The PDK used here is ASAP7 with modified .lib files: the timing, capacitance and power values were changed, while the .lef, .gds and wire RC files are unchanged. All results below are for the modified .lib, and differ from what the original PDK gives.

==> src/rtl/sync_fifo.sv <==
// Single-clock byte FIFO with registered read data, occupancy count,
// full/empty flags and one-cycle overflow/underflow pulses.
module sync_fifo #(
  parameter int unsigned DATA_WIDTH = 8,
  parameter int unsigned DEPTH      = 16   // power of two, >= 2
) (
  input  logic                    clk,
  input  logic                    reset,
  input  logic                    write_en,
  input  logic                    read_en,
  input  logic [DATA_WIDTH-1:0]   data_in,
  output logic [DATA_WIDTH-1:0]   data_out,
  output logic                    full,
  output logic                    empty,
  output logic [$clog2(DEPTH):0]  count,
  output logic                    overflow,
  output logic                    underflow
);

  localparam int unsigned AW = $clog2(DEPTH);
  localparam int unsigned CW = AW + 1;

  logic [DATA_WIDTH-1:0] mem [DEPTH];
  logic [AW-1:0]         wr_ptr;
  logic [AW-1:0]         rd_ptr;

  logic                  rd_ok_c;
  logic                  wr_ok_c;
  logic [CW-1:0]         count_nxt_c;

  // Acceptance: a full FIFO still takes a write when a read frees a slot this cycle.
  always_comb begin
    rd_ok_c     = read_en && !empty;
    wr_ok_c     = write_en && (!full || rd_ok_c);
    count_nxt_c = count;
    if (wr_ok_c && !rd_ok_c) begin
      count_nxt_c = count + CW'(1);
    end else if (rd_ok_c && !wr_ok_c) begin
      count_nxt_c = count - CW'(1);
    end
  end

  // Storage array is not reset; a write in a reset cycle is discarded.
  always_ff @(posedge clk) begin
    if (!reset && wr_ok_c) begin
      mem[wr_ptr] <= data_in;
    end
  end

  always_ff @(posedge clk) begin
    if (reset) begin
      wr_ptr    <= '0;
      rd_ptr    <= '0;
      count     <= '0;
      full      <= 1'b0;
      empty     <= 1'b1;
      data_out  <= '0;
      overflow  <= 1'b0;
      underflow <= 1'b0;
    end else begin
      if (wr_ok_c) begin
        wr_ptr <= wr_ptr + AW'(1);
      end
      if (rd_ok_c) begin
        rd_ptr   <= rd_ptr + AW'(1);
        data_out <= mem[rd_ptr];
      end
      count     <= count_nxt_c;
      full      <= (count_nxt_c == CW'(DEPTH));
      empty     <= (count_nxt_c == CW'(0));
      overflow  <= write_en && !wr_ok_c;
      underflow <= read_en && !rd_ok_c;
    end
  end

endmodule

==> config.mk <==
export PLATFORM = asap7
export DESIGN_NAME = sync_fifo
export DESIGN_NICKNAME = d
export VERILOG_FILES = /design/src/rtl/sync_fifo.sv
export SDC_FILE = /design/constraint.sdc
export NUM_CORES = 1
export LEC_CHECK = 0
export BUFFER_PORTS_ARGS = -buffer_cell BUFx3_ASAP7_75t_R
export CAP_MARGIN = 20
export CORE_ASPECT_RATIO = 1.4
export CORE_MARGIN = 1
export CORE_UTILIZATION = 34
export CORNER = TC
export DETAILED_ROUTE_END_ITERATION = 8
export SETUP_SLACK_MARGIN = 40.0
export SLEW_MARGIN = 20
export SYNTH_ARGS = -nofsm -noshare
export SYNTH_HDL_FRONTEND = slang
export SYNTH_SLANG_ARGS = --single-unit
export TC_NLDM_LIB_FILES = /design/modified/asap7sc7p5t_AO_RVT_TT_nldm_211120.lib /design/modified/asap7sc7p5t_INVBUF_RVT_TT_nldm_220122.lib /design/modified/asap7sc7p5t_OA_RVT_TT_nldm_211120.lib /design/modified/asap7sc7p5t_SIMPLE_RVT_TT_nldm_211120.lib /design/modified/asap7sc7p5t_SEQ_RVT_TT_nldm_220123.lib
==> constraint.sdc <==
# times in ps, capacitances in fF
create_clock -name clk -period 440 [get_ports clk]
set_input_delay 110 -clock clk [delete_from_list [all_inputs] [get_ports clk]]
set_output_delay 110 -clock clk [all_outputs]
set_load 1 [all_outputs]
==> asap7_excerpts/config.mk <==
# Excerpt of asap7/config.mk
# A value set with ?= is a default, which the design's own settings replace.
export DONT_USE_CELLS          = *x1p*_ASAP7* *xp*_ASAP7*
export DONT_USE_CELLS          += SDF* ICG*
export PLACE_DENSITY ?= 0.60
export MIN_ROUTING_LAYER       ?= M2
export MIN_CLK_ROUTING_LAYER   ?= M4
export MAX_ROUTING_LAYER       ?= M7
==> asap7_excerpts/tech.lef <==
# Excerpt of asap7/lef/asap7_tech_1x_201209.lef
LAYER M1
  TYPE ROUTING ;
  DIRECTION VERTICAL ;
  PITCH 0.036 ;
  WIDTH 0.018 ;
END M1
LAYER M2
  TYPE ROUTING ;
  DIRECTION HORIZONTAL ;
  WIDTH 0.018 ;
  PITCH 0.045 0.036 ;
END M2
LAYER M3
  TYPE ROUTING ;
  DIRECTION VERTICAL ;
  PITCH 0.036 ;
  WIDTH 0.018 ;
END M3
LAYER M4
  TYPE ROUTING ;
  DIRECTION HORIZONTAL ;
  PITCH 0.048 ;
  WIDTH 0.024 ;
END M4
LAYER M5
  TYPE ROUTING ;
  DIRECTION VERTICAL ;
  PITCH 0.048 ;
  WIDTH 0.024 ;
END M5
LAYER M6
  TYPE ROUTING ;
  DIRECTION HORIZONTAL ;
  PITCH 0.064 ;
  WIDTH 0.032 ;
END M6
LAYER M7
  TYPE ROUTING ;
  DIRECTION VERTICAL ;
  PITCH 0.064 ;
  WIDTH 0.032 ;
  TYPE ROUTING ;
  DIRECTION VERTICAL ;
END M7
# Excerpt of asap7/lef/asap7sc7p5t_28_R_1x_220121a.lef
SITE asap7sc7p5t
  CLASS CORE ;
  SIZE 0.054 BY 0.270 ;
END asap7sc7p5t
==> asap7_excerpts/setRC.tcl <==
# Excerpt of asap7/setRC.tcl
# kohm/um and fF/um, for estimates until the routed wires are extracted.
set_layer_rc -layer M2 -resistance 4.62311E-02 -capacitance 1.84542E-01
set_layer_rc -layer M3 -resistance 3.63251E-02 -capacitance 1.53955E-01
set_layer_rc -layer M4 -resistance 2.03083E-02 -capacitance 1.89434E-01
set_layer_rc -layer M5 -resistance 1.93005E-02 -capacitance 1.71593E-01
set_layer_rc -layer M6 -resistance 1.18619E-02 -capacitance 1.76146E-01
set_layer_rc -layer M7 -resistance 1.25311E-02 -capacitance 1.47030E-01
set_wire_rc -signal -resistance 3.23151E-02 -capacitance 1.73323E-01
set_wire_rc -clock -resistance 5.13971E-02 -capacitance 1.44549E-01
==> asap7_excerpts/modified/cells.lib <==
/* modified .lib: these are not the original PDK's values */
/* An excerpt, not the whole library; the values are the modified ones that the flow read. It holds,
   for a selection of cell families, the type with the most total area after synthesis of run 1. It
   also covers part of the worst setup path after synthesis of run 1. Delay tables are given for
   some arcs of that path, cut to the rows and columns near its slews and loads. Where several
   tables fit an arc's edges, the slowest sets its delay; tables that set no delay on this path are
   left out. Further tables are examples, with their first few index points only. All files have the
   units and conditions of the first. Everything else is left out. */
/* /design/modified/asap7sc7p5t_AO_RVT_TT_nldm_211120.lib (modified) */
library (asap7sc7p5t_AO_RVT_TT_nldm_211120) {
  delay_model : table_lookup;
  capacitive_load_unit (1,ff);
  leakage_power_unit : "1pW";
  time_unit : "1ps";
  voltage_unit : "1V";
  input_threshold_pct_fall : 50;
  input_threshold_pct_rise : 50;
  nom_voltage : 0.7;
  output_threshold_pct_fall : 50;
  output_threshold_pct_rise : 50;
  slew_lower_threshold_pct_fall : 10;
  slew_lower_threshold_pct_rise : 10;
  slew_upper_threshold_pct_fall : 90;
  slew_upper_threshold_pct_rise : 90;
  lu_table_template (delay_template_7x7_x1) {
    variable_1 : input_net_transition;
    variable_2 : total_output_net_capacitance;
  }
  power_lut_template (power_template_7x7_x1) {
    variable_1 : input_transition_time;
    variable_2 : total_output_net_capacitance;
  }
  cell (AO21x1_ASAP7_75t_R) {
    area : 0.08748;
    leakage_power () {
      value : 220.826;
    }
    pin (Y) {
      direction : output;
      function : "(A1 * A2) + (B)";
      timing () {
        related_pin : "A1";
        timing_sense : positive_unate;
        timing_type : combinational;
        cell_rise (delay_template_7x7_x1) {
          index_1 ("5, 10, 20");
          index_2 ("0.72, 1.44, 2.88");
          values ( \
            "18.3431, 21.9433, 28.4854", \
            "19.5619, 23.1604, 29.6965", \
            "21.8008, 25.4031, 31.9525" \
          );
        }
      }
      internal_power () {
        related_pin : "B";
        when : "(!A1 * !A2)";
        rise_power (power_template_7x7_x1) {
          index_1 ("5, 10, 20");
          index_2 ("0.72, 1.44");
          values ( \
            "0.102083, 0.106177", \
            "0.0978811, 0.101744", \
            "0.0937644, 0.0970203" \
          );
        }
      }
    }
    pin (A1) {
      direction : input;
      capacitance : 0.411459;
    }
    pin (A2) {
      direction : input;
      capacitance : 0.421815;
    }
    pin (B) {
      direction : input;
      capacitance : 0.422345;
    }
  }
}
/* /design/modified/asap7sc7p5t_INVBUF_RVT_TT_nldm_220122.lib (modified) */
library (asap7sc7p5t_INVBUF_RVT_TT_nldm_211120) {
  lu_table_template (delay_template_7x7_x1) {
    variable_1 : input_net_transition;
    variable_2 : total_output_net_capacitance;
  }
  cell (BUFx12f_ASAP7_75t_R) {
    area : 0.26244;
    pin (Y) {
      direction : output;
      function : "A";
      timing () {
        related_pin : "A";
        timing_sense : positive_unate;
        timing_type : combinational;
        cell_fall (delay_template_7x7_x1) {
          index_1 ("10, 20, 40");
          index_2 ("5.76, 11.52, 23.04");
          values ( \
            "20.1148, 22.742, 27.1343", \
            "24.001, 26.6186, 30.9804", \
            "30.6236, 33.3276, 37.81" \
          );
        }
      }
    }
    pin (A) {
      direction : input;
      capacitance : 1.99145;
    }
  }
  cell (BUFx2_ASAP7_75t_R) {
    area : 0.0729;
    leakage_power () {
      value : 246.931;
    }
    pin (Y) {
      direction : output;
      function : "A";
    }
    pin (A) {
      direction : input;
      capacitance : 0.454137;
    }
  }
  cell (BUFx6f_ASAP7_75t_R) {
    area : 0.1458;
    pin (Y) {
      direction : output;
      function : "A";
      timing () {
        related_pin : "A";
        timing_sense : positive_unate;
        timing_type : combinational;
        cell_fall (delay_template_7x7_x1) {
          index_1 ("20, 40");
          index_2 ("5.76, 11.52");
          values ( \
            "26.0616, 30.2438", \
            "32.8586, 37.1861" \
          );
        }
      }
    }
    pin (A) {
      direction : input;
      capacitance : 1.02244;
    }
  }
  cell (INVx1_ASAP7_75t_R) {
    area : 0.04374;
    leakage_power () {
      value : 122.781;
    }
    pin (Y) {
      direction : output;
      function : "!A";
      timing () {
        related_pin : "A";
        timing_sense : negative_unate;
        timing_type : combinational;
        cell_rise (delay_template_7x7_x1) {
          index_1 ("5, 10");
          index_2 ("0.72, 1.44, 2.88");
          values ( \
            "5.31851, 7.57776, 11.9931", \
            "6.69851, 8.94424, 13.3309" \
          );
        }
      }
    }
    pin (A) {
      direction : input;
      capacitance : 0.477345;
    }
  }
}
/* /design/modified/asap7sc7p5t_OA_RVT_TT_nldm_211120.lib (modified) */
library (asap7sc7p5t_OA_RVT_TT_nldm_211120) {
  lu_table_template (delay_template_7x7_x1) {
    variable_1 : input_net_transition;
    variable_2 : total_output_net_capacitance;
  }
  cell (OA211x2_ASAP7_75t_R) {
    area : 0.11664;
    leakage_power () {
      value : 315.308;
    }
    pin (Y) {
      direction : output;
      function : "(A1 * B * C) + (A2 * B * C)";
    }
    pin (A1) {
      direction : input;
      capacitance : 0.341664;
    }
    pin (A2) {
      direction : input;
      capacitance : 0.361836;
    }
    pin (B) {
      direction : input;
      capacitance : 0.275668;
    }
    pin (C) {
      direction : input;
      capacitance : 0.283118;
    }
  }
  cell (OA21x2_ASAP7_75t_R) {
    area : 0.10206;
    pin (Y) {
      direction : output;
      function : "(A1 * B) + (A2 * B)";
      timing () {
        related_pin : "B";
        timing_sense : positive_unate;
        timing_type : combinational;
        when : "(A1 * !A2)";
        cell_rise (delay_template_7x7_x1) {
          index_1 ("10, 20");
          index_2 ("1.44, 2.88");
          values ( \
            "19.0432, 22.0943", \
            "20.9429, 23.9891" \
          );
        }
      }
    }
    pin (A1) {
      direction : input;
      capacitance : 0.388279;
    }
    pin (A2) {
      direction : input;
      capacitance : 0.409424;
    }
    pin (B) {
      direction : input;
      capacitance : 0.400858;
    }
  }
}
/* /design/modified/asap7sc7p5t_SIMPLE_RVT_TT_nldm_211120.lib (modified) */
library (asap7sc7p5t_SIMPLE_RVT_TT_nldm_211120) {
  lu_table_template (delay_template_7x7_x1) {
    variable_1 : input_net_transition;
    variable_2 : total_output_net_capacitance;
  }
  power_lut_template (power_template_7x7_x1) {
    variable_1 : input_transition_time;
    variable_2 : total_output_net_capacitance;
  }
  cell (AND2x2_ASAP7_75t_R) {
    area : 0.08748;
    leakage_power () {
      value : 202.211;
    }
    pin (Y) {
      direction : output;
      function : "(A * B)";
      timing () {
        related_pin : "A";
        timing_sense : positive_unate;
        timing_type : combinational;
        cell_rise (delay_template_7x7_x1) {
          index_1 ("5, 10, 20");
          index_2 ("1.44, 2.88");
          values ( \
            "21.1913, 25.099", \
            "22.5123, 26.4082", \
            "25.0299, 28.9191" \
          );
        }
      }
    }
    pin (A) {
      direction : input;
      capacitance : 0.468826;
    }
    pin (B) {
      direction : input;
      capacitance : 0.510532;
    }
  }
  cell (NAND2x1_ASAP7_75t_R) {
    area : 0.08748;
    leakage_power () {
      value : 204.368;
    }
    pin (Y) {
      direction : output;
      function : "(!A) + (!B)";
      timing () {
        related_pin : "B";
        timing_sense : negative_unate;
        timing_type : combinational;
        cell_rise (delay_template_7x7_x1) {
          index_1 ("5, 10");
          index_2 ("0.72, 1.44");
          values ( \
            "8.50319, 11.5974", \
            "10.2636, 13.3003" \
          );
        }
      }
    }
    pin (A) {
      direction : input;
      capacitance : 0.980281;
    }
    pin (B) {
      direction : input;
      capacitance : 0.980428;
    }
  }
  cell (NOR2x1_ASAP7_75t_R) {
    area : 0.08748;
    leakage_power () {
      value : 113.247;
    }
    pin (Y) {
      direction : output;
      function : "(!A * !B)";
      timing () {
        related_pin : "A";
        timing_sense : negative_unate;
        timing_type : combinational;
        cell_rise (delay_template_7x7_x1) {
          index_1 ("5, 10");
          index_2 ("0.72, 1.44");
          values ( \
            "13.2945, 17.3134", \
            "15.4483, 19.4989" \
          );
        }
      }
      internal_power () {
        related_pin : "B";
        rise_power (power_template_7x7_x1) {
          index_1 ("5, 10");
          index_2 ("0.72, 1.44, 2.88");
          values ( \
            "0.166499, 0.169762, 0.172107", \
            "0.16122, 0.166241, 0.167634" \
          );
        }
      }
    }
    pin (A) {
      direction : input;
      capacitance : 0.700952;
    }
    pin (B) {
      direction : input;
      capacitance : 0.712026;
    }
  }
  cell (OR4x1_ASAP7_75t_R) {
    area : 0.10206;
    leakage_power () {
      value : 199.861;
    }
    pin (Y) {
      direction : output;
      function : "(A) + (B) + (C) + (D)";
      timing () {
        related_pin : "D";
        timing_sense : positive_unate;
        timing_type : combinational;
        cell_fall (delay_template_7x7_x1) {
          index_1 ("10, 20, 40, 80");
          index_2 ("0.72, 1.44, 2.88");
          values ( \
            "51.2511, 56.7702, 65.7434", \
            "53.7866, 59.3342, 68.3064", \
            "58.4272, 63.9586, 72.8854", \
            "65.0872, 70.7914, 80.0722" \
          );
        }
      }
    }
    pin (A) {
      direction : input;
      capacitance : 0.51271;
    }
    pin (B) {
      direction : input;
      capacitance : 0.474595;
    }
    pin (C) {
      direction : input;
      capacitance : 0.471088;
    }
    pin (D) {
      direction : input;
      capacitance : 0.48782;
    }
  }
  cell (XNOR2x2_ASAP7_75t_R) {
    area : 0.16038;
    leakage_power () {
      value : 378.459;
    }
    pin (Y) {
      direction : output;
      function : "(A * B) + (!A * !B)";
      timing () {
        related_pin : "A";
        timing_sense : positive_unate;
        timing_type : combinational;
        when : "B";
        cell_rise (delay_template_7x7_x1) {
          index_1 ("5, 10, 20");
          index_2 ("1.44, 2.88");
          values ( \
            "23.4613, 27.4207", \
            "24.6983, 28.6572", \
            "27.1069, 31.0527" \
          );
        }
      }
    }
    pin (A) {
      direction : input;
      capacitance : 0.641952;
    }
    pin (B) {
      direction : input;
      capacitance : 0.62063;
    }
  }
}
/* /design/modified/asap7sc7p5t_SEQ_RVT_TT_nldm_220123.lib (modified) */
library (asap7sc7p5t_SEQ_RVT_TT_nldm_220123) {
  lu_table_template (delay_template_7x7) {
    variable_1 : input_net_transition;
    variable_2 : total_output_net_capacitance;
  }
  power_lut_template (passive_power_template_7x1) {
    variable_1 : input_transition_time;
  }
  cell (DFFHQNx1_ASAP7_75t_R) {
    area : 0.2916;
    leakage_power () {
      value : 530.692;
    }
    pin (QN) {
      direction : output;
      function : "IQN";
      timing () {
        related_pin : "CLK";
        timing_sense : non_unate;
        timing_type : rising_edge;
        cell_rise (delay_template_7x7) {
          index_1 ("5, 10");
          index_2 ("0.72, 1.44, 2.88");
          values ( \
            "40.7905, 45.0299, 51.9346", \
            "42.2918, 46.536, 53.4422" \
          );
        }
      }
    }
    pin (CLK) {
      direction : input;
      capacitance : 0.41302;
      internal_power () {
        when : "(!D * !QN)";
        fall_power (passive_power_template_7x1) {
          index_1 ("5, 10");
          values ( \
            "0.625482, 0.621741" \
          );
        }
      }
    }
    pin (D) {
      direction : input;
      capacitance : 0.486175;
    }
    ff (IQN,IQNN) {
      clocked_on : "CLK";
      next_state : "!D";
    }
  }
}
Results with the modified .lib:
* The excerpt's cells in the synthesized netlist of run 1
Instances and area:
- DFFHQNx1 | number 153, area of all instances 44.615 um^2
- NOR2x1 | number 134, area of all instances 11.722 um^2
- AO21x1 | number 132, area of all instances 11.547 um^2
- BUFx2 | number 135, area of all instances 9.842 um^2
- NAND2x1 | number 72, area of all instances 6.299 um^2
- OA211x2 | number 49, area of all instances 5.715 um^2
- INVx1 | number 88, area of all instances 3.849 um^2
- OA21x2 | number 35, area of all instances 3.572 um^2
- BUFx6f | number 24, area of all instances 3.499 um^2
- OR4x1 | number 23, area of all instances 2.347 um^2
- XNOR2x2 | number 7, area of all instances 1.123 um^2
- BUFx12f | number 4, area of all instances 1.050 um^2
- AND2x2 | number 10, area of all instances 0.875 um^2
- types not in the excerpt (19) | number 85, area of all instances 9.317 um^2
- total | number 951, area of all instances 115.372 um^2

* Worst setup path after synthesis of run 1, arc by arc
OpenSTA, ideal clock, no wires.
Start of the path: kind in2reg, input arrival 110.0 ps
Arc by arc:
- BUFx4f | arc A to Y, edges fall to fall, slew at the input 0.0 ps, fanout 7, load 4.84 fF, cell delay 19.8 ps
- OR4x1 | arc C to Y, edges fall to fall, slew at the input 14.2 ps, fanout 3, load 1.46 fF, cell delay 57.2 ps
- OR4x1 | arc D to Y, edges fall to fall, slew at the input 26.3 ps, fanout 1, load 1.02 fF, cell delay 57.6 ps
- BUFx6f | arc A to Y, edges fall to fall, slew at the input 22.2 ps, fanout 7, load 7.87 fF, cell delay 28.4 ps
- BUFx12f | arc A to Y, edges fall to fall, slew at the input 15.4 ps, fanout 10, load 5.24 fF, cell delay 22.0 ps
- NAND2x1 | arc B to Y, edges fall to rise, slew at the input 9.2 ps, fanout 1, load 0.40 fF, cell delay 8.6 ps
- OA21x2 | arc B to Y, edges rise to rise, slew at the input 14.2 ps, fanout 1, load 1.02 fF, cell delay 18.9 ps
- BUFx6f | arc A to Y, edges rise to rise, slew at the input 8.8 ps, fanout 1, load 0.49 fF, cell delay 15.5 ps
End of the path: arrival time 338.1 ps, required time 429.1 ps, setup slack 91.0 ps

Results with the modified .lib:
==> summary.txt, run 1 <==
setup TNS - 0 ps
Max Freq - 2890 MHz
sw frac - 23.4%
VDD IR-drop max - 0.00584 V
Setup WS pre-CTS - 69.3 ps
Worst Path Required - 514 ps
Int Pwr - 0.837 mW
Power Density - 9690 mW/mm2
CP Max Fanout - 34
Fin. Hold Viols - 0
post-CTS setup buffer count - 0
Area Growth Syn to Fin - -2.24%
post-detailed-route wirelength per cell - 2.01 um
Root Driver - BUFx8
worst-case hold path end point - underflow$_SDFF_PP0_
design area - 113 um2
DRC violation count after routing - 0
worst path arrival time - 420 ps
Hold Startpoint - read_en
worst hold-check path type - input pin to flop
# clock sinks - 153
Slew Limit Fails - 0
share of post-route cells with drive strength above 1 - 24.0%
reg2reg path depth - 6
maximum number of pins on one net before global-route repair - 35
Net Switching - 0.256 mW
fill cell count - 1531
Inst Count DP - 949
total grt overflow - 0
WL M3 - 1.03 mm
min Tclk post-route - 347 ps
IO Port Bufs - 28
Leak - 209 nW
hold depth - 2
TritonCTS buffer count - 17
Die Wd - 17.6 um
yosys warns - 1
Reg clk slew, reported paths - 13 ps
drt via density - 6.52
share of the yosys chip area belonging to registers - 38.7%
Crit. End Element - flop
cell area after synthesis - 115 um2
Reg2Reg Launch Point - rd_ptr[1]$_SDFFE_PP0P_
Clock Power Share - 33.1%
core area - 335 um2
Detailed Route Iter0 Violations - 104
Final WS setup - 93.4 ps
first-pass GRT wire length - 3.07 mm
post-cts resize count - 0
DP Area - 106 um2
CTS tree - done
M4 wire len - 81 um
Min Hold Slack - 54.9 ps
num rows - 80
RR Endpoint - data_out[5]$_SDFFE_PP0P_
final WL - 1.97 mm
initial core utilization - 34.5%
GRT Util Overall - 5.91%
Clock Tree Buf Depth - 2
startpoint types - flop
Final Cycle Share - 78.8%
Rel. slew slack - 52.6%
Clock Latency Late Sink - 83 ps
RSZ-0062 raised after global routing - no
syn nets - 963
status - complete, no violations
worst-margin pin slew - 152 ps
Logic pwr share - 14.8%
die footprint - 418 um2
GP Congestion - 0.553
number of global-route vias before repair - 5842
TritonRoute pass-1 iters - 4
Hold Buf Count CTS - 0
sequential share of power - 52.1%
antenna-violating nets left - 0
post-route insts no fill - 980
Synth Area per Inst - 0.121 um2
maxcap violations - 0
Cell variety after synth - 32
via count - 6391
clk_skew - 7.49 ps
# IOs - 29
critical path class - flop to flop
wl on M2 - 797 um
antenna cells - 0
DP HPWL - 1.37 mm
setup slack, reg-to-reg - 93 ps
Die H - 23.8 um
H-tree levels - 4
number of nets in the layout - 820
Synth Instances - 951
FF+latch count, synth - 153
Final Setup Violations - 0
## sequential cells by signal, indices dropped and copies added (netlist names)
signal	cells
count	5
data_out	8
empty	1
full	1
mem	128
overflow	1
rd_ptr	4
underflow	1
wr_ptr	4
## critical path, stage by stage (launching register included)
cell,delay [ps]
DFFHQNx3,88
BUFx6f,45
BUFx3,53
NAND2x1,13
OA211x2,34
OR4x1,60
OA211x2,31
## routing by layer
| metal | GRT usage, % | share of wire, % |
|---|---|---|
| M2 | 12.6 | 40 |
| M3 | 12.5 | 52 |
| M7 | 0 | 0 |
| M5 | 2.19 | 3.1 |
| M6 | 0 | 0 |
| M4 | 1.43 | 4.1 |
## power groups by stage
stage / registers, mW / clock network [mW] / logic (mW)
after floorplan: 0.575 / 0 / 0.178
after global placement: 0.583 / 0 / 0.161
after CTS: 0.570 / 0.368 / 0.163
final: 0.570 / 0.362 / 0.161
after global routing: 0.572 / 0.383 / 0.172
after detailed placement: 0.582 / 0 / 0.162
## how the worst max path moves through the flow
| stage | start | to |
|---|---|---|
| after floorplan | reset | mem[14][6]$_DFFE_PP_ |
| after global placement | read_en | mem[9][3]$_DFFE_PP_ |
| after detailed placement | read_en | mem[9][0]$_DFFE_PP_ |
| after CTS | rd_ptr[1]$_SDFFE_PP0P_ | data_out[5]$_SDFFE_PP0P_ |
| after global routing | rd_ptr[1]$_SDFFE_PP0P_ | data_out[5]$_SDFFE_PP0P_ |
| final | rd_ptr[1]$_SDFFE_PP0P_ | data_out[5]$_SDFFE_PP0P_ |
## metrics by stage
stage / power [mW] / utilization, %
5_1_grt: 1.13 / 33.7
3_5_place_dp: 0.745 / 31.6
3_3_place_gp: 0.744 / 31.6
4_1_cts: 1.10 / 33.7
2_1_floorplan: 0.753 / -
6_report: 1.09 / 33.7
## logic make-up after synthesis
logic type | after synthesis | share of synthesized area [%]
flops | 153 | 38.7
xor+xnor | 8 | 1.11
simple gates | 273 | 21.6
compound gates | 229 | 19.9
buf+inv | 288 | 18.6
## cell type report
| type | count | area [um2] | area share, % |
|---|---|---|---|
| Clock inverter | 6 | 0.496 | 0.440 |
| Inverter | 89 | 3.91 | 3.46 |
| Tap cell | 160 | 4.67 | 4.14 |
| Sequential cell | 153 | 44.6 | 39.6 |
| Clock buffer | 25 | 6.47 | 5.74 |
| Timing Repair Buffer | 37 | 3.35 | 2.97 |
| Multi-Input combinational cell | 510 | 49.3 | 43.7 |
## Yosys cell counts, drive strengths merged
| master | n | area share, % |
|---|---|---|
| XNOR2 | 7 | 0.97 |
| NOR2 | 134 | 10 |
| AO31 | 1 | 0.20 |
| BUF | 199 | 15 |
| AOI21 | 1 | 0.10 |
| AND3 | 13 | 1.3 |
| AO222 | 8 | 1.2 |
| NAND2 | 72 | 5.5 |
| OR3 | 5 | 0.38 |
| AND2 | 11 | 0.88 |
| OR4 | 23 | 2.0 |
| DFFHQN | 153 | 39 |
| XOR2 | 1 | 0.14 |
| OAI21 | 2 | 0.20 |
| AND5 | 1 | 0.10 |
| OA21 | 35 | 3.1 |
| OA211 | 49 | 5.0 |
| AOI211 | 1 | 0.15 |
| OR2 | 4 | 0.30 |
| AO21 | 132 | 10 |
| INV | 89 | 3.4 |
| NAND3 | 1 | 0.14 |
| AND4 | 9 | 0.88 |
## layout by cell type, fill, tap and decap left out, types with 8 or more instances in the layout
cell        n
BUFx16f    16
BUFx3      35
AND3x1      9
AO21x1    132
OA21x2     35
NOR2x1    134
INVx1      88
DFFHQNx1  152
OA211x2    49
OR4x1      23
AND2x2     10
NAND2x1    72
AO222x2     8
Power figures use the tool's default switching activity.
==> run 2, diff against run 1 <==
- ABC_AREA: not set -> 1
- clock period: 440 -> 350 ps (I/O delays scaled with it)
Results with the modified .lib:
==> summary.txt, run 2 <==
hold depth - 2 (unchanged)
Hold Buf Count CTS - 0 (unchanged)
yosys warns - 1 (unchanged)
Rel. slew slack - 48.7% (was 52.6%)
status - complete, no violations (unchanged)
number of global-route vias before repair - 6639 (was 5842)
Biggest register - mem (unchanged)
post-cts resize count - 0 (unchanged)
die footprint - 420 um2 (was 418 um2)
Critical-path top delay cell - NOR2x2 (was DFFHQNx3)
antenna-violating nets left - 0 (unchanged)
Die H - 23.8 um (about the same)
GP Congestion - 0.554 (was 0.553)
startpoint types - flop (unchanged)
initial core utilization - 34.5% (about the same)
critical path class - flop to flop (unchanged)
via count - 7156 (was 6391)
Largest regs - mem: 128 flops, data_out: 8 flops, count: 5 flops (unchanged)
commonest cells after routing, fill and taps aside - DFFHQNx1, OAI21x1, NAND2x1, INVx1, AO21x1 (was DFFHQNx1, NOR2x1, AO21x1, INVx1, NAND2x1)
post-CTS setup buffer count - 0 (unchanged)
Clock Latency Late Sink - 84 ps (was 83 ps)
DRC violation count after routing - 0 (unchanged)
fill cell count - 1661 (was 1531)
setup TNS - 0 ps (unchanged)
M4 wire len - 139 um (was 81 um)
core area - 336 um2 (was 335 um2)
Fin. Hold Viols - 0 (unchanged)
wl on M2 - 868 um (was 797 um)
area share of fa/ha/maj cells after synthesis - 0% (unchanged)
Die Wd - 17.6 um (about the same)
TritonRoute pass-1 iters - 4 (unchanged)
maximum number of pins on one net before global-route repair - 45 (was 35)
cell area after synthesis - 116 um2 (was 115 um2)
Crit. End Element - flop (unchanged)
sequential share of power - 51.1% (was 52.1%)
Logic pwr share - 15.9% (was 14.8%)
Reg2Reg Launch Point - empty$_SDFF_PP1_ (was rd_ptr[1]$_SDFFE_PP0P_)
Reg clk slew, reported paths - 13 ps (about the same)
Clock Tree Buf Depth - 2 (unchanged)
Net Switching - 0.343 mW (was 0.256 mW)
most common cell after layout, fill and taps aside - DFFHQNx1 (unchanged)
Min Hold Slack - 32.1 ps (was 54.9 ps)
Crit path max-delay family - simple AND/OR/NAND/NOR gates (was buffers and inverters)
Power Density - 11000 mW/mm2 (was 9690 mW/mm2)
worst hold-check path type - input pin to flop (unchanged)
RR Endpoint - mem[6][1]$_DFFE_PP_ (was data_out[5]$_SDFFE_PP0P_)
total grt overflow - 0 (unchanged)
WL M3 - 1.30 mm (was 1.03 mm)
CTS tree - done (unchanged)
# clock sinks - 153 (unchanged)
share of post-route cells with drive strength above 1 - 20.4% (was 24.0%)
first-pass GRT wire length - 3.64 mm (was 3.07 mm)
Int Pwr - 0.997 mW (was 0.837 mW)
num rows - 80 (unchanged)
CP Max Fanout - 16 (was 34)
share of the yosys chip area belonging to registers - 38.5% (was 38.7%)
# IOs - 29 (unchanged)
sw frac - 25.6% (was 23.4%)
Synth area leader - DFFHQNx1 (unchanged)
CP bufs+invs - 0 (was 2)
RSZ-0062 raised after global routing - no (unchanged)
Commonest cells post-synth - DFFHQNx1, OAI21x1, NAND2x1, INVx1, AO21x1 (was DFFHQNx1, BUFx2, NOR2x1, AO21x1, INVx1)
Setup WS pre-CTS - 17.5 ps (was 69.3 ps)
syn nets - 949 (was 963)
Max Freq - 3480 MHz (was 2890 MHz)
TritonCTS buffer count - 17 (unchanged)
ranking of synthesized cells by area - DFFHQNx1, OAI21x1, NAND2x1, AO21x1, OA21x2 (was DFFHQNx1, NOR2x1, AO21x1, BUFx2, NAND2x1)
Hold Startpoint - read_en (unchanged)
Synth Area per Inst - 0.124 um2 (was 0.121 um2)
VDD IR-drop max - 0.00461 V (was 0.00584 V)
worst-case hold path end point - underflow$_SDFF_PP0_ (unchanged)
Final Setup Violations - 0 (unchanged)
critical-path cell list - NAND2x2, AO21x2, NOR2x2, NAND2x2, NOR2x2, NAND2x1, OA21x2 (was BUFx6f, BUFx3, NAND2x1, OA211x2, OR4x1, OA211x2)
register area - 44.6 um2 (about the same)
Synth top area share - 38.5% (was 38.7%)
Final Cycle Share - 82.0% (was 78.8%)
Area Growth Syn to Fin - 5.65% (was -2.24%)
fraction of synthesized cell area in xor and xnor cells - 0.277% (was 1.11%)
count leader, synth - DFFHQNx1 (unchanged)
Final WS setup - 63.0 ps (was 93.4 ps)
Largest register FFs - 128 (unchanged)
most used flip-flop cell after synthesis - DFFHQNx1 (unchanged)
final WL - 2.35 mm (was 1.97 mm)
drt via density - 6.74 (was 6.52)
antenna cells - 0 (unchanged)
H-tree levels - 4 (unchanged)
Slew Limit Fails - 0 (unchanged)
FFs w/ async S/R, synth - 0% (unchanged)
multi-input logic area - 57.0 um2 (was 49.3 um2)
Worst Path Required - 419 ps (was 514 ps)
worst-margin pin slew - 164 ps (was 152 ps)
IO Port Bufs - 28 (unchanged)
setup slack, reg-to-reg - 63 ps (was 93 ps)
reg2reg path depth - 7 (was 6)
GRT Util Overall - 7.14% (was 5.91%)
Cell variety after synth - 27 (was 32)
maxcap violations - 0 (unchanged)
Leak - 238 nW (was 209 nW)
number of nets in the layout - 902 (was 820)
Root Driver - BUFx8 (unchanged)
Clock Power Share - 33.0% (was 33.1%)
worst path arrival time - 356 ps (was 420 ps)
DP HPWL - 1.65 mm (was 1.37 mm)
post-synthesis compound-gate area fraction - 33.2% (was 19.9%)
largest family of logic cells by synthesized area - compound AO/OA/AOI/OAI gates (was simple AND/OR/NAND/NOR gates)
clk_skew - 7.06 ps (was 7.49 ps)
Detailed Route Iter0 Violations - 126 (was 104)
peak per-stage delay on the critical path - 59 ps (was 88 ps)
post-detailed-route wirelength per cell - 2.22 um (was 2.01 um)
Synth Instances - 937 (was 951)
min Tclk post-route - 287 ps (was 347 ps)
FF+latch count, synth - 153 (unchanged)
Simple-Gate Fraction of Synth Area - 15.7% (was 21.6%)
run 2: changes by cell type in the layout (fill, tap and decap cells not counted), moves of 32 or more:
cell | previous run | this run
OAI21x1 | 2 | 148
NOR2x1 | 134 | 17
NAND2x1 | 72 | 141
AO21x1 | 132 | 92
OA21x2 | 35 | 69
OA211x2 | 49 | 16
INVx1 | 88 | 120
run 2: cells by family after synthesis:
| group | count (synthesis) |
|---|---|
| and+or+nand+nor | 192 |
| AOI/OAI and AO/OA | 359 |
| xor gates and xnor gates | 2 |
| DFF | 153 |
| buffers and inverters | 231 |
run 2: final cells by class:
type | count | area share, %
inverter | 127 | 4.63
timing repair buffer | 38 | 2.86
sequential | 153 | 36.5
tap | 160 | 3.81
clock buffer | 25 | 5.06
clock inverter | 6 | 0.584
multi-input combinational | 553 | 46.6
run 2: power groups by stage:
stage	Combinational, mW	Clock (mW)	Sequential, mW
after global routing	0.227	0.466	0.687
after global placement	0.212	0	0.701
after CTS	0.214	0.448	0.685
after floorplan	0.200	0	0.695
after detailed placement	0.214	0	0.701
final	0.213	0.443	0.685
run 2: worst max-delay path by stage:
stage,from,end,slack (ps),depth (start not counted)
floorplan,read_en,mem[3][5]$_DFFE_PP_,59,10
global placement,read_en,mem[6][2]$_DFFE_PP_,20,8
detailed placement,read_en,mem[6][0]$_DFFE_PP_,17,8
CTS,count[2]$_SDFF_PP0_,count[2],60,2
global route,empty$_SDFF_PP1_,mem[10][4]$_DFFE_PP_,51,7
finish,empty$_SDFF_PP1_,mem[6][1]$_DFFE_PP_,63,7
run 2: through the flow:
stage          util [%]  power (mW)  instances  cell area, um2
6_report           36.4        1.34       1062             122
5_1_grt            36.4        1.38       1062             122
4_1_cts            36.4        1.35       1062             122
3_5_place_dp       34.4       0.914       1031             115
3_3_place_gp       34.4       0.913       1031             115
2_1_floorplan         -       0.895        937             116
run 2: metal layers:
metal  vias up  part of all wire [%]  GRT usage [%]
M7           -                     0              0
M6           0                     0              0
M3         232                    55           16.0
M5           0                   2.1           1.88
M4          34                   5.9           1.97
M2        3994                    37           14.6
M1        2896                     -              -
==> run 3, diff against run 2 <==
- ABC_AREA: 1 -> 0
- clock period: 350 -> 250 ps (I/O delays scaled with it)
Results with the modified .lib:
==> summary.txt, run 3 (synthesis results as in run 1) <==
min Tclk post-route - 290 ps (was 287 ps)
design area - 132 um2 (was 122 um2)
num rows - 80 (unchanged)
Rel. slew slack - 78.4% (was 48.7%)
clk_skew - 5.65 ps (was 7.06 ps)
TritonRoute pass-1 iters - 4 (unchanged)
worst-margin pin slew - 69.3 ps (was 164 ps)
CTS tree - done (unchanged)
VDD IR-drop max - 0.00697 V (was 0.00461 V)
Crit path max-delay family - compound AO/OA/AOI/OAI gates (was simple AND/OR/NAND/NOR gates)
Pwr Total - 1.99 mW (was 1.34 mW)
share of post-route cells with drive strength above 1 - 44.4% (was 20.4%)
post-detailed-route wirelength per cell - 2.31 um (was 2.22 um)
Slew Limit Fails - 0 (unchanged)
TritonCTS buffer count - 17 (unchanged)
Final Cycle Share - 116% (was 82.0%)
Worst Path Required - 325 ps (was 419 ps)
setup TNS - -2300 ps (was 0 ps)
startpoint types - flop (unchanged)
Largest register FFs - 128 (unchanged)
critical-path cell list - BUFx12f, NOR2x2, AO21x1, AO222x2, OR4x1, OA211x2 (was NAND2x2, AO21x2, NOR2x2, NAND2x2, NOR2x2, NAND2x1, OA21x2)
worst hold-check path type - input pin to flop (unchanged)
core area - 335 um2 (was 336 um2)
Hold Buf Count CTS - 0 (unchanged)
critical path class - flop to flop (unchanged)
Largest regs - mem: 128 flops, data_out: 8 flops, count: 5 flops (unchanged)
Detailed Route Iter0 Violations - 175 (was 126)
number of nets in the layout - 908 (was 902)
Crit. End Element - flop (unchanged)
Critical-path top delay cell - DFFHQNx3 (was NOR2x2)
Post-Route Utilization - 39.3% (was 36.4%)
CP bufs+invs - 1 (was 0)
RSZ-0062 raised after global routing - yes (was no)
Inst Count DP - 988 (was 1031)
post-route insts no fill - 1066 (was 1062)
Power Density - 15200 mW/mm2 (was 11000 mW/mm2)
most common cell after layout, fill and taps aside - DFFHQNx1 (unchanged)
DP HPWL - 1.45 mm (was 1.65 mm)
GP Congestion - 0.568 (was 0.554)
Max Freq - 3450 MHz (was 3480 MHz)
IO Port Bufs - 28 (unchanged)
via count - 7226 (was 7156)
violated checks - negative setup slack
antenna-violating nets left - 0 (unchanged)
drt via density - 6.78 (was 6.74)
peak per-stage delay on the critical path - 72 ps (was 59 ps)
Die H - 23.8 um (about the same)
number of global-route vias before repair - 6469 (was 6639)
antenna cells - 0 (unchanged)
status - finished, violations left (was complete, no violations)
total grt overflow - 0 (unchanged)
first-pass GRT wire length - 3.58 mm (was 3.64 mm)
DRC violation count after routing - 0 (unchanged)
CP Max Fanout - 6 (was 16)
Reg clk slew, reported paths - 13 ps (about the same)
Clock Tree Buf Depth - 2 (unchanged)
Setup WS pre-CTS - -46.1 ps (was 17.5 ps)
maxcap violations - 0 (unchanged)
Leak - 274 nW (was 238 nW)
final WL - 2.46 mm (was 2.35 mm)
# IOs - 29 (unchanged)
commonest cells after routing, fill and taps aside - DFFHQNx1, AO21x1, NOR2x2, INVx1, NAND2x1 (was DFFHQNx1, OAI21x1, NAND2x1, INVx1, AO21x1)
Biggest register - mem (unchanged)
Area Growth Syn to Fin - 14.0% (was 5.65%)
die footprint - 418 um2 (was 420 um2)
Clock Latency Late Sink - 82 ps (was 84 ps)
worst path arrival time - 365 ps (was 356 ps)
initial core utilization - 34.5% (about the same)
Min Hold Slack - 15.5 ps (was 32.1 ps)
Fin. Hold Viols - 0 (unchanged)
# clock sinks - 153 (unchanged)
Root Driver - BUFx8 (unchanged)
maximum number of pins on one net before global-route repair - 40 (was 45)
Final Setup Violations - 135 (was 0)
H-tree levels - 4 (unchanged)
Final WS setup - -40.1 ps (was 63.0 ps)
GRT Util Overall - 7.13% (was 7.14%)
Die Wd - 17.6 um (about the same)
DP Area - 112 um2 (was 115 um2)
run 3: cell type report:
cell class / count / area (um2)
clock buffer: 21 / 6.05
clock inverter: 8 / 0.656
fill: 1548 / 203
inverter: 89 / 4.16
multi-input combinational: 515 / 56.6
sequential: 153 / 44.7
tap: 160 / 4.67
timing repair buffer: 120 / 14.8
run 3: metal layers:
| layer | global-route usage [%] | up-vias | wire length (um) | share of wire (%) |
|---|---|---|---|---|
| M1 | - | 2862 | - | - |
| M2 | 13.5 | 4090 | 857 | 35 |
| M3 | 16.8 | 226 | 1420 | 58 |
| M4 | 1.36 | 48 | 108 | 4.4 |
| M5 | 2.59 | 0 | 71 | 2.9 |
| M6 | 0 | 0 | 0 | 0 |
| M7 | 0 | - | 0 | 0 |
run 3: what timing repair did:
action,in CTS,in global routing
cloned,10,6
setup endpoints to repair,166,166
pin swaps,25,26
setup buffers,24,9
resized for setup,107,47
run 3: path summary, 6_finish.rpt:
kind                     startpoint                       end  slack [ps]  depth (start not counted)
max reg2reg  rd_ptr[1]$_SDFFE_PP0P_  data_out[6]$_SDFFE_PP0P_         -40                          6
max          rd_ptr[1]$_SDFFE_PP0P_  data_out[6]$_SDFFE_PP0P_         -40                          6
min reg2reg     mem[9][6]$_DFFE_PP_       mem[9][6]$_DFFE_PP_          55                          2
min                      data_in[6]       mem[2][6]$_DFFE_PP_          16                          2
run 3: power breakdown:
group,total [mW],internal [mW],switching [mW]
combinational,0.360,0.218,0.142
sequential,1.01,0.946,0.0631
clock,0.625,0.344,0.281
